This run uses the ASAP7 PDK with modified .lib files. The gates' delay, capacitance and power values were changed, so the results differ from those of the original ASAP7. The other PDK files (.lef, .gds, wire RC) are unchanged.

File: src/rtl/prog_mem_host_arbiter.sv
`default_nettype none
// ============================================================================
// Module   : prog_mem_host_arbiter
// Purpose  : Shares the single-port program memory between core fetch and a host command port.
// Revision : 1.0
// ============================================================================
module prog_mem_host_arbiter #(
    parameter int PC_WIDTH     = 9,
    parameter int INST_WIDTH   = 12,
    parameter int HALT_TIMEOUT = 255
) (
    input  logic                  clk,
    input  logic                  rst,
    input  logic [PC_WIDTH-1:0]   core_pc,
    input  logic                  core_fetch_boundary,
    output logic [INST_WIDTH-1:0] core_inst,
    output logic                  core_halt,
    output logic                  halted,
    output logic                  halt_timeout,
    input  logic                  host_cmd_valid,
    output logic                  host_cmd_ready,
    input  logic [1:0]            host_cmd_op,
    input  logic [INST_WIDTH-1:0] host_cmd_data,
    output logic                  host_rsp_valid,
    input  logic                  host_rsp_ready,
    output logic [INST_WIDTH-1:0] host_rsp_data,
    output logic [PC_WIDTH-1:0]   mem_addr,
    output logic                  mem_we,
    output logic [INST_WIDTH-1:0] mem_wdata,
    input  logic [INST_WIDTH-1:0] mem_rdata
);

    localparam logic [2:0] c_RUN       = 3'd0;
    localparam logic [2:0] c_HALT_WAIT = 3'd1;
    localparam logic [2:0] c_IDLE      = 3'd2;
    localparam logic [2:0] c_WRITE     = 3'd3;
    localparam logic [2:0] c_READ      = 3'd4;
    localparam logic [2:0] c_RSP       = 3'd5;

    localparam logic [1:0] c_OP_SET_ADDR = 2'b00;
    localparam logic [1:0] c_OP_WRITE    = 2'b01;
    localparam logic [1:0] c_OP_READ     = 2'b10;
    localparam logic [1:0] c_OP_RESUME   = 2'b11;

    localparam int                 c_CNT_W    = $clog2(HALT_TIMEOUT + 1);
    localparam logic [c_CNT_W-1:0] c_CNT_LAST = c_CNT_W'(HALT_TIMEOUT - 1);

    logic [2:0]            r_state;
    logic [2:0]            w_nextState;
    logic [PC_WIDTH-1:0]   r_addrReg;
    logic [INST_WIDTH-1:0] r_wdata;
    logic [c_CNT_W-1:0]    r_timeoutCnt;
    logic                  r_haltTimeout;
    logic                  r_rspValid;
    logic [INST_WIDTH-1:0] r_rspData;
    logic                  w_cmdFire;
    logic                  w_cntExpired;
    logic                  w_rspFire;

    assign w_cmdFire    = host_cmd_valid && (r_state == c_IDLE);
    assign w_cntExpired = (r_timeoutCnt == c_CNT_LAST);
    assign w_rspFire    = (r_state == c_RSP) && host_rsp_ready;

    always_ff @(posedge clk or posedge rst) begin
        if (rst) begin
            r_state <= c_RUN;
        end else begin
            r_state <= w_nextState;
        end
    end

    always_comb begin
        w_nextState = r_state;
        case (r_state)
            c_RUN: begin
                if (host_cmd_valid) w_nextState = c_HALT_WAIT;
            end
            c_HALT_WAIT: begin
                if (core_fetch_boundary || w_cntExpired) w_nextState = c_IDLE;
            end
            c_IDLE: begin
                if (host_cmd_valid) begin
                    case (host_cmd_op)
                        c_OP_WRITE:  w_nextState = c_WRITE;
                        c_OP_READ:   w_nextState = c_READ;
                        c_OP_RESUME: w_nextState = c_RUN;
                        default:     w_nextState = c_IDLE;
                    endcase
                end
            end
            c_WRITE: w_nextState = c_IDLE;
            c_READ:  w_nextState = c_RSP;
            c_RSP: begin
                if (host_rsp_ready) w_nextState = c_IDLE;
            end
            default: w_nextState = c_RUN;
        endcase
    end

    // Host states keep addr_reg on the memory so the synchronous read is already in flight for READ.
    always_comb begin
        core_inst      = '0;
        core_halt      = 1'b0;
        halted         = 1'b0;
        host_cmd_ready = 1'b0;
        mem_addr       = r_addrReg;
        mem_we         = 1'b0;
        mem_wdata      = '0;
        case (r_state)
            c_RUN: begin
                mem_addr  = core_pc;
                core_inst = mem_rdata;
            end
            c_HALT_WAIT: begin
                mem_addr  = core_pc;
                core_inst = mem_rdata;
                core_halt = 1'b1;
            end
            c_IDLE: begin
                core_halt      = 1'b1;
                halted         = 1'b1;
                host_cmd_ready = 1'b1;
            end
            c_WRITE: begin
                core_halt = 1'b1;
                halted    = 1'b1;
                mem_we    = 1'b1;
                mem_wdata = r_wdata;
            end
            c_READ, c_RSP: begin
                core_halt = 1'b1;
                halted    = 1'b1;
            end
            default: begin
                core_halt = 1'b0;
            end
        endcase
    end

    always_ff @(posedge clk or posedge rst) begin
        if (rst) begin
            r_addrReg     <= '0;
            r_wdata       <= '0;
            r_timeoutCnt  <= '0;
            r_haltTimeout <= 1'b0;
            r_rspValid    <= 1'b0;
            r_rspData     <= '0;
        end else begin
            if ((r_state == c_HALT_WAIT) && (w_nextState == c_HALT_WAIT)) begin
                r_timeoutCnt <= r_timeoutCnt + 1'b1;
            end else begin
                r_timeoutCnt <= '0;
            end

            // A boundary in the expiry cycle counts as a clean halt.
            if ((r_state == c_HALT_WAIT) && !core_fetch_boundary && w_cntExpired) begin
                r_haltTimeout <= 1'b1;
            end else if (w_cmdFire && (host_cmd_op == c_OP_RESUME)) begin
                r_haltTimeout <= 1'b0;
            end

            if (w_cmdFire && (host_cmd_op == c_OP_SET_ADDR)) begin
                r_addrReg <= host_cmd_data[PC_WIDTH-1:0];
            end else if ((r_state == c_WRITE) || w_rspFire) begin
                r_addrReg <= r_addrReg + 1'b1;
            end

            if (w_cmdFire && (host_cmd_op == c_OP_WRITE)) begin
                r_wdata <= host_cmd_data;
            end

            if (r_state == c_READ) begin
                r_rspValid <= 1'b1;
                r_rspData  <= mem_rdata;
            end else if (w_rspFire) begin
                r_rspValid <= 1'b0;
            end
        end
    end

    assign halt_timeout   = r_haltTimeout;
    assign host_rsp_valid = r_rspValid;
    assign host_rsp_data  = r_rspData;

endmodule
`default_nettype wire

File: config.mk
export PLATFORM = asap7
export DESIGN_NAME = prog_mem_host_arbiter
export DESIGN_NICKNAME = d
export VERILOG_FILES = /design/src/rtl/prog_mem_host_arbiter.sv
export SDC_FILE = /design/constraint.sdc
export NUM_CORES = 1
export LEC_CHECK = 0
export ABC_CLOCK_PERIOD_IN_PS = 274
export BUFFER_PORTS_ARGS = -buffer_cell BUFx2_ASAP7_75t_R
export CAP_MARGIN = 20
export CORE_ASPECT_RATIO = 1.2
export CORE_MARGIN = 1.5
export CORE_UTILIZATION = 40
export CORNER = TC
export DETAILED_ROUTE_END_ITERATION = 10
export PLACE_DENSITY = 0.65
export SLEW_MARGIN = 20
export SYNTH_ARGS = -nofsm -noshare
export SYNTH_HDL_FRONTEND = slang
export SYNTH_SLANG_ARGS = --single-unit
export TC_NLDM_LIB_FILES = /design/modified/asap7sc7p5t_AO_RVT_TT_nldm_211120.lib /design/modified/asap7sc7p5t_INVBUF_RVT_TT_nldm_220122.lib /design/modified/asap7sc7p5t_OA_RVT_TT_nldm_211120.lib /design/modified/asap7sc7p5t_SIMPLE_RVT_TT_nldm_211120.lib /design/modified/asap7sc7p5t_SEQ_RVT_TT_nldm_220123.lib
export TNS_END_PERCENT = 10
File: constraint.sdc
# times in ps, capacitances in fF
create_clock -name clk -period 274 [get_ports clk]
set_clock_uncertainty 15 [all_clocks]
set_input_delay 13.7 -clock clk [delete_from_list [all_inputs] [get_ports clk]]
set_output_delay 13.7 -clock clk [all_outputs]
set_load 1 [all_outputs]
File: asap7_excerpts/config.mk
# Some lines of asap7/config.mk
# A value set with ?= is a default, which the design's own settings replace.
export DONT_USE_CELLS          = *x1p*_ASAP7* *xp*_ASAP7*
export DONT_USE_CELLS          += SDF* ICG*
export IO_PLACER_H             ?= M4
export IO_PLACER_V             ?= M5
export MIN_ROUTING_LAYER       ?= M2
export MIN_CLK_ROUTING_LAYER   ?= M4
export MAX_ROUTING_LAYER       ?= M7
File: asap7_excerpts/tech.lef
# Some lines of asap7/lef/asap7_tech_1x_201209.lef
LAYER M2
  TYPE ROUTING ;
  DIRECTION HORIZONTAL ;
  WIDTH 0.018 ;
  PITCH 0.045 0.036 ;
END M2
LAYER M3
  TYPE ROUTING ;
  DIRECTION VERTICAL ;
  PITCH 0.036 ;
  WIDTH 0.018 ;
END M3
LAYER M4
  TYPE ROUTING ;
  DIRECTION HORIZONTAL ;
  PITCH 0.048 ;
  WIDTH 0.024 ;
END M4
LAYER M5
  TYPE ROUTING ;
  DIRECTION VERTICAL ;
  PITCH 0.048 ;
  WIDTH 0.024 ;
END M5
LAYER M6
  TYPE ROUTING ;
  DIRECTION HORIZONTAL ;
  PITCH 0.064 ;
  WIDTH 0.032 ;
END M6
LAYER M7
  TYPE ROUTING ;
  DIRECTION VERTICAL ;
  PITCH 0.064 ;
  WIDTH 0.032 ;
  TYPE ROUTING ;
  DIRECTION VERTICAL ;
END M7
# Some lines of asap7/lef/asap7sc7p5t_28_R_1x_220121a.lef
SITE asap7sc7p5t
  CLASS CORE ;
  SIZE 0.054 BY 0.270 ;
END asap7sc7p5t
File: asap7_excerpts/setRC.tcl
# Some lines of asap7/setRC.tcl
# Resistance in kohm and capacitance in fF, per um of wire. Final timing uses extracted values instead.
set_layer_rc -layer M2 -resistance 4.62311E-02 -capacitance 1.84542E-01
set_layer_rc -layer M3 -resistance 3.63251E-02 -capacitance 1.53955E-01
set_layer_rc -layer M4 -resistance 2.03083E-02 -capacitance 1.89434E-01
set_layer_rc -layer M5 -resistance 1.93005E-02 -capacitance 1.71593E-01
set_layer_rc -layer M6 -resistance 1.18619E-02 -capacitance 1.76146E-01
set_layer_rc -layer M7 -resistance 1.25311E-02 -capacitance 1.47030E-01
set_wire_rc -signal -resistance 3.23151E-02 -capacitance 1.73323E-01
set_wire_rc -clock -resistance 5.13971E-02 -capacitance 1.44549E-01
File: asap7_excerpts/modified/cells.lib
/* Modified .lib (not the original ASAP7 values) */
/* An excerpt, not the whole library; the values are the modified ones that the flow read. It holds,
   for a selection of cell families, the type with the most instances after synthesis of run 1. Some
   cells of the worst setup path after synthesis of run 1 are included. Some of that path's arcs
   have their delay table, with only the index points near the path's slews and loads. Where several
   tables fit an arc's edges, the slowest sets its delay; tables that set no delay on this path are
   left out. Further tables are examples, with their first few index points only. Units and nominal
   conditions, the same in each file, are given once. Other cells, attributes and tables are
   omitted. */
/* /design/modified/asap7sc7p5t_AO_RVT_TT_nldm_211120.lib (modified) */
library (asap7sc7p5t_AO_RVT_TT_nldm_211120) {
  delay_model : table_lookup;
  capacitive_load_unit (1,ff);
  leakage_power_unit : "1pW";
  time_unit : "1ps";
  voltage_unit : "1V";
  nom_voltage : 0.7;
  lu_table_template (delay_template_7x7_x1) {
    variable_1 : input_net_transition;
    variable_2 : total_output_net_capacitance;
  }
  cell (AO21x1_ASAP7_75t_R) {
    area : 0.08748;
    leakage_power () {
      value : 126.186;
    }
    pin (Y) {
      direction : output;
      function : "(A1 * A2) + (B)";
      max_capacitance : 46.08;
    }
    pin (A1) {
      direction : input;
      capacitance : 0.517103;
      rise_capacitance : 0.517103;
      fall_capacitance : 0.509155;
    }
    pin (A2) {
      direction : input;
      capacitance : 0.530119;
      rise_capacitance : 0.530119;
      fall_capacitance : 0.529737;
    }
    pin (B) {
      direction : input;
      capacitance : 0.530785;
      rise_capacitance : 0.524994;
      fall_capacitance : 0.530785;
    }
  }
  cell (AOI21x1_ASAP7_75t_R) {
    area : 0.11664;
    pin (Y) {
      direction : output;
      function : "(!A1 * !B) + (!A2 * !B)";
      max_capacitance : 23.04;
      timing () {
        related_pin : "B";
        timing_sense : negative_unate;
        timing_type : combinational;
        when : "(A1 * !A2)";
        cell_rise (delay_template_7x7_x1) {
          index_1 ("10, 20");
          index_2 ("0.36, 0.72");
          values ( \
            "10.4077, 11.8716", \
            "13.2079, 15.0294" \
          );
        }
      }
    }
    pin (A1) {
      direction : input;
      capacitance : 1.03464;
      rise_capacitance : 1.02191;
      fall_capacitance : 1.03464;
    }
    pin (A2) {
      direction : input;
      capacitance : 0.895859;
      rise_capacitance : 0.895859;
      fall_capacitance : 0.895092;
    }
    pin (B) {
      direction : input;
      capacitance : 1.05496;
      rise_capacitance : 1.05496;
      fall_capacitance : 1.05313;
    }
  }
}
/* /design/modified/asap7sc7p5t_INVBUF_RVT_TT_nldm_220122.lib (modified) */
library (asap7sc7p5t_INVBUF_RVT_TT_nldm_211120) {
  lu_table_template (delay_template_7x7_x1) {
    variable_1 : input_net_transition;
    variable_2 : total_output_net_capacitance;
  }
  cell (BUFx2_ASAP7_75t_R) {
    area : 0.0729;
    leakage_power () {
      value : 199.182;
    }
    pin (Y) {
      direction : output;
      function : "A";
      max_capacitance : 92.16;
    }
    pin (A) {
      direction : input;
      capacitance : 0.539622;
      rise_capacitance : 0.539622;
      fall_capacitance : 0.539572;
    }
  }
  cell (BUFx3_ASAP7_75t_R) {
    area : 0.08748;
    pin (Y) {
      direction : output;
      function : "A";
      max_capacitance : 92.16;
      timing () {
        related_pin : "A";
        timing_sense : positive_unate;
        timing_type : combinational;
        cell_fall (delay_template_7x7_x1) {
          index_1 ("5, 10, 20, 40");
          index_2 ("5.76, 11.52");
          values ( \
            "17.1953, 22.2493", \
            "18.4859, 23.5571", \
            "21.2593, 26.2018", \
            "26.1576, 31.2476" \
          );
        }
      }
    }
    pin (A) {
      direction : input;
      capacitance : 0.635886;
      rise_capacitance : 0.635886;
      fall_capacitance : 0.635862;
    }
  }
  cell (INVx1_ASAP7_75t_R) {
    area : 0.04374;
    leakage_power () {
      value : 63.9485;
    }
    pin (Y) {
      direction : output;
      function : "!A";
      max_capacitance : 46.08;
      timing () {
        related_pin : "A";
        timing_sense : negative_unate;
        timing_type : combinational;
        cell_fall (delay_template_7x7_x1) {
          index_1 ("20, 40, 80");
          index_2 ("2.88, 5.76");
          values ( \
            "17.1136, 25.7582", \
            "22.8624, 32.5956", \
            "30.8728, 43.8425" \
          );
        }
      }
    }
    pin (A) {
      direction : input;
      capacitance : 0.793508;
      rise_capacitance : 0.793508;
      fall_capacitance : 0.793148;
    }
  }
}
/* /design/modified/asap7sc7p5t_OA_RVT_TT_nldm_211120.lib (modified) */
library (asap7sc7p5t_OA_RVT_TT_nldm_211120) {
  lu_table_template (delay_template_7x7_x1) {
    variable_1 : input_net_transition;
    variable_2 : total_output_net_capacitance;
  }
  power_lut_template (power_template_7x7_x1) {
    variable_1 : input_transition_time;
    variable_2 : total_output_net_capacitance;
  }
  cell (OA21x2_ASAP7_75t_R) {
    area : 0.10206;
    leakage_power () {
      value : 172.487;
    }
    pin (Y) {
      direction : output;
      function : "(A1 * B) + (A2 * B)";
      max_capacitance : 92.16;
      internal_power () {
        related_pin : "B";
        when : "(!A1 * A2)";
        rise_power (power_template_7x7_x1) {
          index_1 ("5, 10, 20");
          index_2 ("1.44, 2.88");
          values ( \
            "0.231703, 0.2429", \
            "0.226764, 0.237623", \
            "0.221181, 0.226209" \
          );
        }
      }
    }
    pin (A1) {
      direction : input;
      capacitance : 0.643433;
      rise_capacitance : 0.634688;
      fall_capacitance : 0.643433;
    }
    pin (A2) {
      direction : input;
      capacitance : 0.678474;
      rise_capacitance : 0.677352;
      fall_capacitance : 0.678474;
    }
    pin (B) {
      direction : input;
      capacitance : 0.664279;
      rise_capacitance : 0.664279;
      fall_capacitance : 0.655529;
    }
  }
  cell (OA222x2_ASAP7_75t_R) {
    area : 0.17496;
    pin (Y) {
      direction : output;
      function : "(A1 * B1 * C1) + (A1 * B1 * C2) + (A1 * B2 * C1) + (A1 * B2 * C2) + (A2 * B1 * C1) + (A2 * B1 * C2) + (A2 * B2 * C1) + (A2 * B2 * C2)";
      max_capacitance : 92.16;
      timing () {
        related_pin : "C1";
        timing_sense : positive_unate;
        timing_type : combinational;
        when : "(!A1 * A2 * !B1 * B2 * !C2)";
        cell_rise (delay_template_7x7_x1) {
          index_1 ("10, 20, 40");
          index_2 ("1.44, 2.88");
          values ( \
            "34.3548, 38.7048", \
            "36.1665, 40.4932", \
            "39.436, 43.7792" \
          );
        }
      }
    }
    pin (A1) {
      direction : input;
      capacitance : 0.683322;
      rise_capacitance : 0.683185;
      fall_capacitance : 0.683322;
    }
    pin (A2) {
      direction : input;
      capacitance : 0.632699;
      rise_capacitance : 0.624804;
      fall_capacitance : 0.632699;
    }
    pin (B1) {
      direction : input;
      capacitance : 0.631733;
      rise_capacitance : 0.631733;
      fall_capacitance : 0.624253;
    }
    pin (B2) {
      direction : input;
      capacitance : 0.578738;
      rise_capacitance : 0.577663;
      fall_capacitance : 0.578738;
    }
    pin (C1) {
      direction : input;
      capacitance : 0.636239;
      rise_capacitance : 0.636239;
      fall_capacitance : 0.627824;
    }
    pin (C2) {
      direction : input;
      capacitance : 0.597617;
      rise_capacitance : 0.597617;
      fall_capacitance : 0.597184;
    }
  }
}
/* /design/modified/asap7sc7p5t_SIMPLE_RVT_TT_nldm_211120.lib (modified) */
library (asap7sc7p5t_SIMPLE_RVT_TT_nldm_211120) {
  lu_table_template (delay_template_7x7_x1) {
    variable_1 : input_net_transition;
    variable_2 : total_output_net_capacitance;
  }
  power_lut_template (power_template_7x7_x1) {
    variable_1 : input_transition_time;
    variable_2 : total_output_net_capacitance;
  }
  cell (AND3x1_ASAP7_75t_R) {
    area : 0.08748;
    leakage_power () {
      value : 127.965;
    }
    pin (Y) {
      direction : output;
      function : "(A * B * C)";
      max_capacitance : 46.08;
    }
    pin (A) {
      direction : input;
      capacitance : 0.536677;
      rise_capacitance : 0.536083;
      fall_capacitance : 0.536677;
    }
    pin (B) {
      direction : input;
      capacitance : 0.503244;
      rise_capacitance : 0.503244;
      fall_capacitance : 0.492402;
    }
    pin (C) {
      direction : input;
      capacitance : 0.502584;
      rise_capacitance : 0.502584;
      fall_capacitance : 0.490742;
    }
  }
  cell (AND3x2_ASAP7_75t_R) {
    area : 0.10206;
    pin (Y) {
      direction : output;
      function : "(A * B * C)";
      max_capacitance : 92.16;
      timing () {
        related_pin : "C";
        timing_sense : positive_unate;
        timing_type : combinational;
        cell_fall (delay_template_7x7_x1) {
          index_1 ("10, 20, 40");
          index_2 ("1.44, 2.88, 5.76");
          values ( \
            "19.6836, 22.6744, 27.8808", \
            "23.4619, 26.4422, 31.6902", \
            "29.9122, 32.9601, 38.2267" \
          );
        }
      }
    }
    pin (A) {
      direction : input;
      capacitance : 0.537317;
      rise_capacitance : 0.536141;
      fall_capacitance : 0.537317;
    }
    pin (B) {
      direction : input;
      capacitance : 0.501233;
      rise_capacitance : 0.501233;
      fall_capacitance : 0.490826;
    }
    pin (C) {
      direction : input;
      capacitance : 0.531544;
      rise_capacitance : 0.531544;
      fall_capacitance : 0.520398;
    }
  }
  cell (NAND2x1_ASAP7_75t_R) {
    area : 0.08748;
    leakage_power () {
      value : 82.112;
    }
    pin (Y) {
      direction : output;
      function : "(!A) + (!B)";
      max_capacitance : 46.08;
      timing () {
        related_pin : "A";
        timing_sense : negative_unate;
        timing_type : combinational;
        cell_rise (delay_template_7x7_x1) {
          index_1 ("5, 10");
          index_2 ("0.72, 1.44, 2.88");
          values ( \
            "6.53757, 8.40502, 12.0474", \
            "7.61827, 9.54702, 13.1772" \
          );
        }
      }
      internal_power () {
        related_pin : "B";
        rise_power (power_template_7x7_x1) {
          index_1 ("5, 10");
          index_2 ("0.72, 1.44");
          values ( \
            "0.199712, 0.207656", \
            "0.191855, 0.198079" \
          );
        }
      }
    }
    pin (A) {
      direction : input;
      capacitance : 1.01989;
      rise_capacitance : 1.01989;
      fall_capacitance : 0.98259;
    }
    pin (B) {
      direction : input;
      capacitance : 1.02004;
      rise_capacitance : 1.01851;
      fall_capacitance : 1.02004;
    }
  }
  cell (NOR2x1_ASAP7_75t_R) {
    area : 0.08748;
    leakage_power () {
      value : 85.3453;
    }
    pin (Y) {
      direction : output;
      function : "(!A * !B)";
      max_capacitance : 46.08;
      timing () {
        related_pin : "A";
        timing_sense : negative_unate;
        timing_type : combinational;
        cell_rise (delay_template_7x7_x1) {
          index_1 ("5, 10, 20");
          index_2 ("0.72, 1.44");
          values ( \
            "7.78677, 10.1407", \
            "9.04829, 11.4208", \
            "11.0512, 13.6912" \
          );
        }
      }
    }
    pin (A) {
      direction : input;
      capacitance : 1.07146;
      rise_capacitance : 1.03121;
      fall_capacitance : 1.07146;
    }
    pin (B) {
      direction : input;
      capacitance : 1.08838;
      rise_capacitance : 1.08838;
      fall_capacitance : 1.08574;
    }
  }
  cell (OR3x1_ASAP7_75t_R) {
    area : 0.08748;
    leakage_power () {
      value : 90.8836;
    }
    pin (Y) {
      direction : output;
      function : "(A) + (B) + (C)";
      max_capacitance : 46.08;
    }
    pin (A) {
      direction : input;
      capacitance : 0.490952;
      rise_capacitance : 0.490952;
      fall_capacitance : 0.489212;
    }
    pin (B) {
      direction : input;
      capacitance : 0.459041;
      rise_capacitance : 0.449647;
      fall_capacitance : 0.459041;
    }
    pin (C) {
      direction : input;
      capacitance : 0.459279;
      rise_capacitance : 0.449008;
      fall_capacitance : 0.459279;
    }
  }
  cell (OR5x1_ASAP7_75t_R) {
    area : 0.11664;
    pin (Y) {
      direction : output;
      function : "(A) + (B) + (C) + (D) + (E)";
      max_capacitance : 46.08;
      timing () {
        related_pin : "A";
        timing_sense : positive_unate;
        timing_type : combinational;
        cell_fall (delay_template_7x7_x1) {
          index_1 ("20, 40, 80");
          index_2 ("0.72, 1.44");
          values ( \
            "33.7163, 37.578", \
            "38.3048, 42.022", \
            "45.966, 49.9122" \
          );
        }
      }
    }
    pin (A) {
      direction : input;
      capacitance : 0.428829;
      rise_capacitance : 0.428829;
      fall_capacitance : 0.427697;
    }
    pin (B) {
      direction : input;
      capacitance : 0.389824;
      rise_capacitance : 0.380269;
      fall_capacitance : 0.389824;
    }
    pin (C) {
      direction : input;
      capacitance : 0.388445;
      rise_capacitance : 0.378617;
      fall_capacitance : 0.388445;
    }
    pin (D) {
      direction : input;
      capacitance : 0.388968;
      rise_capacitance : 0.379344;
      fall_capacitance : 0.388968;
    }
    pin (E) {
      direction : input;
      capacitance : 0.419934;
      rise_capacitance : 0.409612;
      fall_capacitance : 0.419934;
    }
  }
  cell (TIEHIx1_ASAP7_75t_R) {
    area : 0.04374;
    leakage_power () {
      value : 1.0522;
    }
    pin (H) {
      direction : output;
      function : "1";
    }
  }
  cell (XOR2x2_ASAP7_75t_R) {
    area : 0.16038;
    leakage_power () {
      value : 399.623;
    }
    pin (Y) {
      direction : output;
      function : "(A * !B) + (!A * B)";
      max_capacitance : 92.16;
      timing () {
        related_pin : "A";
        timing_sense : positive_unate;
        timing_type : combinational;
        when : "!B";
        cell_rise (delay_template_7x7_x1) {
          index_1 ("5, 10, 20");
          index_2 ("1.44, 2.88");
          values ( \
            "13.2145, 15.4556", \
            "13.9065, 16.1461", \
            "15.1896, 17.4187" \
          );
        }
      }
    }
    pin (A) {
      direction : input;
      capacitance : 0.828753;
      rise_capacitance : 0.755232;
      fall_capacitance : 0.828753;
    }
    pin (B) {
      direction : input;
      capacitance : 0.874828;
      rise_capacitance : 0.874828;
      fall_capacitance : 0.867903;
    }
  }
}
/* /design/modified/asap7sc7p5t_SEQ_RVT_TT_nldm_220123.lib (modified) */
library (asap7sc7p5t_SEQ_RVT_TT_nldm_220123) {
  lu_table_template (delay_template_7x7) {
    variable_1 : input_net_transition;
    variable_2 : total_output_net_capacitance;
  }
  power_lut_template (passive_power_template_7x1) {
    variable_1 : input_transition_time;
  }
  cell (DFFASRHQNx1_ASAP7_75t_R) {
    area : 0.37908;
    leakage_power () {
      value : 311.639;
    }
    pin (QN) {
      direction : output;
      function : "IQN";
      max_capacitance : 46.08;
      timing () {
        related_pin : "CLK";
        timing_sense : non_unate;
        timing_type : rising_edge;
        cell_rise (delay_template_7x7) {
          index_1 ("5, 10");
          index_2 ("1.44, 2.88, 5.76");
          values ( \
            "33.8836, 39.001, 47.4652", \
            "34.9174, 40.0382, 48.503" \
          );
        }
      }
    }
    pin (CLK) {
      direction : input;
      capacitance : 0.449012;
      rise_capacitance : 0.449012;
      fall_capacitance : 0.447263;
      internal_power () {
        when : "(!D * !RESETN * !SETN * !QN)";
        rise_power (passive_power_template_7x1) {
          index_1 ("5, 10");
          values ( \
            "0.275024, 0.272031" \
          );
        }
      }
    }
    pin (D) {
      direction : input;
      capacitance : 0.544829;
      rise_capacitance : 0.544829;
      fall_capacitance : 0.541992;
    }
    pin (RESETN) {
      direction : input;
      capacitance : 0.717596;
      rise_capacitance : 0.717596;
      fall_capacitance : 0.715204;
    }
    pin (SETN) {
      direction : input;
      capacitance : 1.04707;
      rise_capacitance : 1.04492;
      fall_capacitance : 1.04707;
    }
    ff (IQN,IQNN) {
      clear : "!SETN";
      clocked_on : "CLK";
      next_state : "!D";
      preset : "!RESETN";
    }
  }
}
(results with the modified .lib)
# == Word level (Yosys, flattened, before mapping) ==
# Index checks and enable logic that the tools add are counted.
# op_classes
n_reduce_logical,19
eq_ne,10
n_mux,20
n_addsub,2
# op_table
op,n
$mux W9,3
$mux W12,2
$pmux W3 S6,1
$mux W3,4
$add A9 B1 Y9 const B,1
$pmux W3 S3,1
$add A8 B1 Y8 const B,1
$eq A8 B8 Y1 const B,1
$logic_and A1 B1 Y1,8
$mux W1,8
$mux W8,1
$eq A3 B1 Y1 const B,2
$eq A3 B2 Y1 const B,2
$eq A3 B3 Y1 const B,2
$reduce_bool A2 Y1,3
$reduce_or A5 Y1,1
$eq A2 B2 Y1 const B,2
$reduce_or A4 Y1,1
$logic_not A3 Y1,1
$eq A2 B1 Y1 const B,1
$logic_not A2 Y1,1
$logic_or A1 B1 Y1,2
$reduce_or A2 Y1,1
$logic_not A1 Y1,1
# totals
output_inout_bits,51
regBits,46
word_cells,58

# == Longest topological paths before layout ==
# Gate-level depths: netlist of run 1.
# logic_depth
word_depth,7
depth_mapped,7
ltp_nobuf,5

# == Least setup slack after synthesis of run 1 ==
# OpenSTA, ideal clock, no wires.
# synth_timing
path_kind,reg2reg
from,reg r_state[0]
to,reg r_addrReg[5]
arrival_ps,183.7
required_ps,246.7
path_slack_ps,63.0
path_stages_with_launch,7
period_less_slack_ps,211.0
path_cell_list,DFFASRHQNx1 -> INVx1 -> OR5x1 -> BUFx3 -> AND3x2 -> AOI21x1 -> OA222x2
# synth_via
elab_chain_len,4
word_cells_on_any_way,9
classes_between,eq/ne: 3; mux: 1; reduce/logical: 5
# synth_lines
element,line_no,text
from (decl),48,logic [2:0] r_state;
from (signal assigned),66,r_state <= c_RUN;
from (signal assigned),68,r_state <= w_nextState;
$eq A3 B2 Y1 or $eq A3 B3 Y1 (tied branches),"60, 62",
"$logic_and A1 B1 Y1, on equally long branches","60, 62",
$logic_and A1 B1 Y1 or $logic_or A1 B1 Y1 (tied branches),"162, 164",
$mux W9 or $reduce_bool A2 Y1 (tied branches),--,
to (signal assigned),163,r_addrReg <= host_cmd_data[PC_WIDTH-1:0];
to (signal assigned),165,r_addrReg <= r_addrReg + 1'b1;
to (decl),50,logic [PC_WIDTH-1:0] r_addrReg;
# Parallel ways exist; a longest one is shown, timed or not.
# A chain may end at the register's enable or synchronous reset.

# == Worst setup path after layout of run 1 ==
# layout_timing
from,reg r_state[2]
to,out mem_wdata[4]
# layout_via
elab_chain_len,2
# layout_lines
element,line_no,text
$eq A3 B2 Y1,109,case (r_state)
$mux W12,109,
to (decl),29,"output logic [INST_WIDTH-1:0] mem_wdata,"
# No other way between the ends.

# == Cells and area after synthesis of run 1, for the excerpt's cell types ==
# synth_cell_usage
cell,n,area_um2
DFFASRHQNx1,46,17.438
NAND2x1,35,3.062
INVx1,32,1.400
OA21x2,26,2.654
AND3x1,26,2.274
AO21x1,18,1.575
NOR2x1,18,1.575
BUFx2,13,0.948
OR3x1,7,0.612
XOR2x2,4,0.642
OR5x1,4,0.467
BUFx3,4,0.350
OA222x2,2,0.350
AOI21x1,1,0.117
AND3x2,1,0.102
TIEHIx1,1,0.044
other types (12),36,3.849
all cells,274,37.456

# == Worst setup path after synthesis of run 1, arc by arc ==
# OpenSTA, ideal clock, no wires.
# synth_path_start
path_kind,reg2reg
launch_clk_at_ps,0.0
# synth_arcs
cell,pins,edge_in_out,input_slew_ps,load_fF,cell_delay_ps
DFFASRHQNx1,CLK to QN,rise to rise,0.0,3.98,41.2
INVx1,A to Y,rise to fall,29.1,2.96,20.0
OR5x1,A to Y,fall to fall,23.8,0.64,34.1
BUFx3,A to Y,fall to fall,13.2,6.18,19.7
AND3x2,C to Y,fall to fall,14.0,2.65,23.7
AOI21x1,B to Y,fall to rise,13.2,0.64,12.5
OA222x2,C1 to Y,rise to rise,14.5,0.54,32.5
# synth_path_end
arrival_ps,183.7
required_ps,246.7
path_slack_ps,63.0

(results with the modified .lib)
==> run_results.csv, run 1 <==
group,metric,value,unit
critical_path,cp-end-kind,"output port",
critical_path,critical-path-top-delay-family,"buffers and inverters",
outcome,status,"completed",
layout,nFillCells,547,
yosys,synthTopCellsByCount,"46 x DFFASRHQNx1, 35 x NAND2x1, 32 x INVx1",
flow_run,drv_cap,0,
sta,rsz0062_at_grt,"false",
yosys,synth_compound_area_share,16.5,%
critical_path,critical_path_class,"reg2out",
critical_path,cp_slowest_stage_delay,51,ps
min_path,hp-class,"in2reg",
yosys,ys_types,28,
sta,setup_viol,0,
place,port_buffers,90,
pwr,power.total,1020,uW
sta,min_period,242,ps
drt,remaining_drc_errors,0,
layout,num_antenna_cells,0,
pwr,power_density,19500,nW/um^2
grt,grt_pass1_vias,2990,
die,start_util,41.5,%
critical_path,critPathLaunchType,"flip-flop",
layout,final_nets,505,
cts,cts_tree,"done",
sta,max_clock_freq,4130,MHz
yosys,yosysSeqAreaShare,46.6,%
cts,cts.htree.levels,2,
pwr,ir_drop,4.88,mV
critical_path,worst_ep_required_time,245,ps
die,die_y,13.6,um
yosys,synth_xor_area_share,2.57,%
drt,drtIter0Drc,97,
place,place.gp.congestion,0.514,
yosys,ys_ff_latch,46,
sta,worst_pin_slew,112,ps
cts,cts_root_buffer,"BUFx2",
drt,drtAntennaViolNets,0,
cts,clk_latency,42,ps
sta,drv_slew,0,
critical_path,critPathMaxFanout,13,
grt,grt_pass1_wl,1.42,mm
critical_path,crit_slowest_cell,"DFFASRHQNx1",
critical_path,cp_cell_sequence,"INVx1 -> OR3x1 -> BUFx3 -> NOR2x1 -> BUFx2",
yosys,synth-async-reset-ratio,100,%
yosys,synth_area_leaders,"DFFASRHQNx1 47%, NAND2x1 8.2%, OA21x2 7.1%",
critical_path,crit_arrival,214,ps
grt,grt_overflow,0,
cts,cts_made_buffers,5,
place,place_hpwl,659,um
drt,wl_per_cell,1.66,um
layout,drive_above_1_share,47.2,%
cts,clock_sinks,46,
die,dieWidth,11.8,um
yosys,ys_warn_count,1,
yosys,yosys.area.top_type,"DFFASRHQNx1",
drt,via_per_inst,5.90,
cts,postCtsSetupBuffers,0,
grt,grt_max_degree,47,
grt,grt_usage,6.79,%
yosys,synth_top_area_share,46.6,%
yosys,netlist_area,37.5,sq um
drt,vias,3198,
yosys,synth.avg_cell_area,0.137,sq um
die,ios,91,
cts,cts_max_path_buffers,2,
die,rows,38,
layout,area_delta_synth_final,39.9,%
yosys,yosys_most_used_dff,"DFFASRHQNx1",
critical_path,crit_buf_inv,3,
sta,hold_viol,0,
drt,dr.pass1.iters,4,
die,core_region_area,90.3,sq um
cts,cts_resized,0,
yosys,synth.most_common_cell,"DFFASRHQNx1",
drt,routed_wl,900,um
sta,final.setup.tns,0,ps
yosys,synth-simple-area-share,27.1,%
sta,final.period_utilization,88.4,%
yosys,synthAdderAreaFrac,0,%
cts,clk_pin_slew,30,ps
yosys,netlist_instances,274,
sta,slew_headroom,65.1,%
yosys,synth_comb_area_leader,"simple AND/OR/NAND/NOR gates",
pwr,p_leak,0.0449,uW
die,dieArea,161,sq um
==> registers in the layout, summed over array words and instances (netlist names) <==
signal / cells
host_rsp_data: 12
r_state: 3
r_addrReg: 9
host_rsp_valid: 1
r_timeoutCnt: 8
r_wdata: 12
halt_timeout: 1
==> area by class of cell <==
| class | instances | area (sq um) | share of cell area, % |
|---|---|---|---|
| inverter | 32 | 1.40 | 2.67 |
| tap | 76 | 2.22 | 4.23 |
| clock buffer | 7 | 0.510 | 0.974 |
| clock inverter | 1 | 0.0583 | 0.111 |
| multi-input combinational | 178 | 17.3 | 33.0 |
| timing repair buffer | 156 | 11.5 | 21.9 |
| sequential | 46 | 17.4 | 33.3 |
| tie | 46 | 2.01 | 3.84 |
==> worst register-to-register path: cells and delay by family (launching register included) <==
family,cells,stage delay (ps)
DFF,1,44
buffers and inverters,1,30
and+or+nand+nor,3,132
==> layer usage <==
metal | wire [um] | global-route usage, % | vias up
M1 | - | - | 1243
M2 | 313 | 14.7 | 1694
M3 | 432 | 13.7 | 202
M4 | 95 | 2.07 | 59
M5 | 59 | 2.68 | 0
M6 | 0 | 0 | 0
M7 | 0 | 0 | -
==> repair_timing <==
item,in CTS,in global routing
hold buffers,58,1
endpoints found under the setup margin,0,0
endpoints found under the hold margin,54,1
==> cells in the final DEF (no fill, tap or decap), types with 2 or more instances in the layout <==
master | netlist | routed
OR3x1 | 7 | 7
BUFx3 | 4 | 7
AO32x1 | 3 | 3
OR4x1 | 5 | 5
INVx1 | 32 | 32
BUFx2 | 13 | 156
OA222x2 | 2 | 2
OAI21x1 | 2 | 2
OR5x1 | 4 | 4
NOR2x1 | 18 | 18
OR2x2 | 5 | 5
XNOR2x2 | 2 | 2
DFFASRHQNx1 | 46 | 46
AND3x1 | 26 | 26
TIEHIx1 | 1 | 46
XOR2x2 | 4 | 4
AND4x2 | 2 | 2
OA21x2 | 26 | 26
AO21x2 | 3 | 3
NAND2x1 | 35 | 35
AND2x2 | 10 | 10
AO21x1 | 18 | 18
==> final timing paths <==
| kind | startpoint | end | slack [ps] | cells after the start |
|---|---|---|---|---|
| max | r_state[2] | mem_wdata[4] | 32 | 5 |
| min | host_cmd_data[9] | r_wdata[9] | 4 | 4 |
| max reg2reg | r_state[1] | r_timeoutCnt[2] | 43 | 4 |
| min reg2reg | host_rsp_valid | host_rsp_valid | 22 | 1 |
| max in group asynchronous | rst | r_wdata[4] | 205 | 4 |
| min in group asynchronous | rst | host_rsp_data[0] | 8 | 4 |
==> report_power, final <==
part	leakage (uW)	total (uW)	internal (uW)	switching, uW
Clock	0.000761	87.2	27.3	59.9
Combinational	0.0355	544	322	222
Sequential	0.00864	390	311	79.4
==> logic make-up (layout without fill, tap and decap cells) <==
| logic type | after synthesis | in the layout |
|---|---|---|
| and+or+nand+nor | 113 | 113 |
| xor gates and xnor gates | 6 | 6 |
| DFF | 46 | 46 |
| buffers and inverters | 49 | 196 |
| other | 1 | 46 |
| AOI/OAI and AO/OA | 59 | 59 |
==> per-stage QoR <==
stage | area (sq um) | utilization, % | instances | setup slack, ps | hold WS [ps]
global route | 52.4 | 58.0 | 542 | 22.3 | 0.244
finish | 52.4 | 58.0 | 542 | 31.7 | 3.89
global placement | 47.5 | 52.6 | 475 | 48.4 | 23.1
CTS | 52.3 | 57.9 | 541 | 32.0 | 0.0000971
floorplan | 39.4 | - | 319 | 63.0 | 8.12
detailed placement | 47.5 | 52.6 | 475 | 44.3 | 23.3
Note: power is estimated with default switching activity, not from simulation.
==> inputs of run 2 (changes only) <==
--- a/config.mk
+++ b/config.mk
@@ -7,5 +7,4 @@
 export LEC_CHECK = 0
 export ABC_CLOCK_PERIOD_IN_PS = 274
-export BUFFER_PORTS_ARGS = -buffer_cell BUFx2_ASAP7_75t_R
 export CAP_MARGIN = 20
 export CORE_ASPECT_RATIO = 1.2
@@ -14,5 +13,6 @@
 export CORNER = TC
 export DETAILED_ROUTE_END_ITERATION = 10
-export PLACE_DENSITY = 0.65
+export DONT_BUFFER_PORTS = 1
+export PLACE_DENSITY = 0.56
 export SLEW_MARGIN = 20
 export SYNTH_ARGS = -nofsm -noshare
==> constraint.sdc (replaced) <==
# times in ps, capacitances in fF
create_clock -name clk -period 274 [get_ports clk]
set_clock_uncertainty 15 [all_clocks]
set_input_delay 27.4 -clock clk [delete_from_list [all_inputs] [get_ports clk]]
set_output_delay 27.4 -clock clk [all_outputs]
set_load 1 [all_outputs]
(results with the modified .lib)
==> run 2 against run 1 <==
Register-to-register slack barely moved. Core utilization fell by 6.7 points. Die area did not move. First-iteration DRC count fell by 51%. Wire length fell by 1.4%. Critical path depth fell by 1. Global-route usage fell by 0.17 points. Combinational power fell by 9.4%. Flip-flop and latch count did not move. Setup slack got worse by 8.0 ps. Cell area fell by 12%. Highest routed layer unchanged.
==> run_results.csv, run 2 (same netlist as run 1, synthesis figures left out) <==
group,metric,value,unit
drt,wl_per_cell,1.94,um
die,die_y,13.6,um
cts,clock_sinks,46,
die,start_util,41.5,%
sta,worst_pin_slew,108,ps
critical_path,critical-path-top-delay-family,"simple AND/OR/NAND/NOR gates",
drt,drtAntennaViolNets,0,
critical_path,r2r_slack,43,ps
die,core_region_area,90.3,sq um
drt,via_per_inst,6.26,
cts,cts.htree.levels,2,
cts,clk_pin_slew,30,ps
layout,num_antenna_cells,0,
place,preCtsSetupSlack,48.3,ps
layout,area_delta_synth_final,23.6,%
critical_path,cp_cell_sequence,"INVx1 -> OR3x1 -> BUFx3 -> NOR2x1",
drt,routed_wl,887,um
drt,vias,2860,
grt,grt_overflow,0,
sta,slew_headroom,66.4,%
critical_path,r2r-end,"r_addrReg[8]",
grt,grt_pass1_wl,1.35,mm
min_path,hp-class,"in2reg",
critical_path,reg2reg_from,"r_state[1]",
critical_path,cp-end-kind,"output port",
drt,remaining_drc_errors,0,
pwr,p_leak,0.0358,uW
place,place_hpwl,630,um
layout,final_nets,421,
cts,cts_tree,"done",
sta,max_clock_freq,4000,MHz
sta,hold_viol,0,
pwr,power.total,982,uW
grt,grt_usage,6.62,%
place,place_inst,385,
critical_path,setup.worst_path.end,"mem_wdata[0]",
critical_path,crit_slowest_cell,"DFFASRHQNx1",
critical_path,rr_worst_depth,5,
sta,min_period,250,ps
critical_path,crit_buf_inv,2,
cts,postCtsSetupBuffers,0,
critical_path,cp_slowest_stage_delay,55,ps
cts,cts_max_path_buffers,2,
place,place.gp.congestion,0.524,
critical_path,worst_ep_required_time,232,ps
layout,drive_above_1_share,35.4,%
die,ios,91,
sta,drv_slew,0,
sta,rsz0062_at_grt,"false",
pwr,power_density,21200,nW/um^2
layout,finalNonFillerCells,457,
pwr,ir_drop,5.29,mV
sta,setup_slack,23.7,ps
cts,cts_root_buffer,"BUFx2",
critical_path,critPathLaunchType,"flip-flop",
sta,setup_viol,0,
critical_path,crit_arrival,208,ps
layout,layout_common_cells,"70 x BUFx2, 46 x DFFASRHQNx1, 46 x TIEHIx1",
place,port_buffers,0,
layout,mostFrequentLayoutCell,"BUFx2",
sta,final.setup.tns,0,ps
die,dieWidth,11.8,um
drt,dr.pass1.iters,2,
flow_run,drv_cap,0,
sta,final.period_utilization,91.3,%
outcome,status,"completed",
die,rows,38,
grt,grt_max_degree,47,
die,dieArea,161,sq um
critical_path,critical_path_class,"reg2out",
cts,cts_made_buffers,5,
grt,grt_pass1_vias,2623,
critical_path,path_depth,4,
critical_path,critPathMaxFanout,13,
cts,clk_latency,42,ps
drt,drtIter0Drc,48,
critical_path,crit_start,"r_state[2]",
run 2: report_power, final:
| part | internal, uW | switching (uW) |
|---|---|---|
| Sequential | 311 | 83.8 |
| Clock | 32.4 | 61.6 |
| Combinational | 286 | 207 |
run 2: area by class of cell:
| class | instances | area (sq um) |
|---|---|---|
| clock inverters | 1 | 0.0583 |
| well taps | 76 | 2.22 |
| multi-input cells | 178 | 17.3 |
| fillers | 531 | 44.0 |
| clock buffers | 6 | 0.539 |
| repair buffers | 72 | 5.35 |
| tie cells | 46 | 2.01 |
| inverters | 32 | 1.40 |
| flip-flops and latches | 46 | 17.4 |
run 2: metal layers:
layer	share of wire, %	global-route usage [%]	vias up	wire length, um
M7	0	0	-	0
M6	0	0	0	0
M5	6.7	2.71	0	59
M4	13	3.15	56	115
M3	43	11.8	183	385
M2	37	15.1	1547	326
M1	-	-	1074	-
run 2: through the flow:
step | hold slack (ps) | cell area (sq um) | util, %
after detailed placement | 22.7 | 41.0 | 45.4
final | 4.21 | 46.3 | 51.3
after CTS | 1.83 | 46.1 | 51.0
after floorplan | 21.8 | 39.4 | -
after global placement | 22.5 | 41.0 | 45.4
after global routing | 0.0340 | 46.3 | 51.3
run 2: worst min path at each step:
stage,startpoint,end,slack [ps],cells past startpoint
6_report,mem_rdata[6],host_rsp_data[6],4,3
5_1_grt,mem_rdata[0],host_rsp_data[0],0.03,3
4_1_cts,host_cmd_valid,r_state[0],2,2
3_5_place_dp,host_cmd_data[4],r_addrReg[4],23,2
3_3_place_gp,host_cmd_data[4],r_addrReg[4],22,2
2_1_floorplan,host_rsp_valid,host_rsp_valid,22,1
run 2: worst register-to-register path: cells and delay by family, from the launching register on:
kind,cells,stage delay (ps)
buf+inv,1,19
flops,1,53
compound gates,2,48
simple gates,2,87
run 2: repair_timing:
action                    in CTS  in global routing
hold buffers                  62                  3
hold endpoints to repair      55                  3
resized for setup              0                  0
==> inputs of run 3 (changes only) <==
- CORE_UTILIZATION: 40 -> 63
- CTS_CLUSTER_SIZE: default -> 10
- PLACE_DENSITY: 0.56 -> 0.8
(results with the modified .lib)
==> run 3 against run 2 <==
Highest routed layer unchanged. Clock-buffer cell count unchanged. Flip-flop and latch count did not move. Critical path depth unchanged. Largest cell class unchanged. Sequential power about the same. Final cell count shrank 4.6%. Die area decreased by 29%. Via count increased by 2.4%. First-iteration DRC count rose to 2.5 times the previous value. Sequential share of layout area up 0.69 points. Wire length shrank 2.8%. Cell area down 1.8%. Combinational power barely moved.
==> run_results.csv, run 3 (same netlist as run 1, synthesis figures left out) <==
group,metric,value,unit
drt,drtIter0Drc,122,
sta,drv_slew,0,
die,ios,91,
sta,rsz0062_at_grt,"false",
grt,grt_usage,8.93,%
pwr,power_density,21600,nW/um^2
critical_path,r2r-end,"halt_timeout",
cts,postCtsSetupBuffers,0,
critical_path,critPathMaxFanout,13,
cts,clock_sinks,46,
die,dieWidth,10.0,um
drt,vias,2930,
sta,slew_headroom,64.8,%
grt,grt_pass1_wl,1.33,mm
cts,cts_resized,0,
critical_path,reg2reg_from,"r_timeoutCnt[0]",
drt,remaining_drc_errors,0,
cts,cts_tree,"done",
grt,grt_overflow,0,
sta,setup_viol,0,
sta,worst_pin_slew,113,ps
drt,wl_per_cell,1.98,um
grt,grt_max_degree,47,
drt,via_per_inst,6.72,
layout,final_util,79.9,%
drt,dr.pass1.iters,3,
place,place.gp.congestion,0.569,
min_path,holdPathEnd,"r_state[0]",
place,place_inst,369,
layout,area_delta_synth_final,21.4,%
place,port_buffers,0,
layout,drive_above_1_share,34.6,%
sta,final.setup.tns,0,ps
layout,layout_common_cells,"65 x BUFx2, 46 x DFFASRHQNx1, 46 x TIEHIx1",
layout,mostFrequentLayoutCell,"BUFx2",
pwr,power.total,981,uW
min_path,min-delay-start,"host_cmd_valid",
die,dieArea,115,sq um
critical_path,r2r_slack,39,ps
sta,hold_viol,0,
die,rows,30,
layout,nFillCells,301,
die,die_y,11.4,um
place,place_hpwl,600,um
cts,cts.htree.levels,2,
drt,drtAntennaViolNets,0,
die,core_region_area,56.9,sq um
drt,routed_wl,862,um
critical_path,crit_arrival,206,ps
layout,final_nets,416,
sta,max_clock_freq,4020,MHz
critical_path,critical_path_class,"reg2out",
layout,num_antenna_cells,0,
critical_path,critPathLaunchType,"flip-flop",
die,start_util,65.9,%
cts,clk_pin_slew,31,ps
cts,clk_latency,41,ps
layout,regArea,17.4,sq um
min_path,hp-class,"in2reg",
cts,cts_made_buffers,5,
pwr,p_leak,0.0353,uW
cts,cts_max_path_buffers,2,
sta,final.period_utilization,90.7,%
sta,holdWs,3.30,ps
pwr,ir_drop,4.45,mV
layout,multi_input_area,17.3,sq um
grt,grt_pass1_vias,2669,
min_path,hold-path-cell-count,2,
critical_path,cp-end-kind,"output port",
cts,cts_root_buffer,"BUFx2",
critical_path,worst_ep_required_time,232,ps
flow_run,drv_cap,0,
layout,finalNonFillerCells,436,
outcome,status,"completed",
critical_path,rr_worst_depth,7,
sta,min_period,248,ps
==> run 3: critical path, stage by stage, from the launching register on <==
cell,delay (ps)
DFFASRHQNx1,56
INVx1,19
OR3x1,39
BUFx3,31
INVx1,17
==> run 3: layout make-up <==
| cell class | instances | area share, % |
|---|---|---|
| Inverter | 32 | 3.08 |
| Tie cell | 46 | 4.43 |
| Clock inverter | 1 | 0.128 |
| Multi-Input combinational cell | 178 | 38.0 |
| Timing Repair Buffer | 67 | 11.0 |
| Sequential cell | 46 | 38.4 |
| Tap cell | 60 | 3.85 |
| Clock buffer | 6 | 1.19 |
==> run 3: worst max path at each step <==
stage,start,to,cells after the start
after floorplan,r_state[0],r_addrReg[5],6
after global placement,r_state[1],r_timeoutCnt[3],4
after detailed placement,r_state[1],r_timeoutCnt[2],4
after CTS,r_state[2],mem_we,4
after global routing,r_state[2],mem_we,4
final,r_state[2],mem_we,4
==> run 3: per-stage QoR <==
step           instance area [sq um]  worst slack (ps)
2_1_floorplan                   39.4              63.0
3_3_place_gp                    40.5              49.9
3_5_place_dp                    40.5              45.3
4_1_cts                         45.4              25.9
5_1_grt                         45.5              14.9
6_report                        45.5              25.6
==> run 3: layer usage <==
metal	up-vias	routed length, um	global-route usage (%)
M1	1064	-	-
M2	1539	274	19.6
M3	278	395	16.8
M4	49	145	4.48
M5	0	46	3.15
M6	0	0	0
M7	-	0	0
==> run 3: report_power, final <==
group | total, uW | internal (uW) | switching, uW
clock network | 93.2 | 32.5 | 60.8
logic | 495 | 283 | 211
registers | 393 | 311 | 81.8
==> run 3: what timing repair did <==
item                                   CTS  global route
setup endpoints to repair                0             0
hold buffers                            59             1
endpoints found under the hold margin   55             1
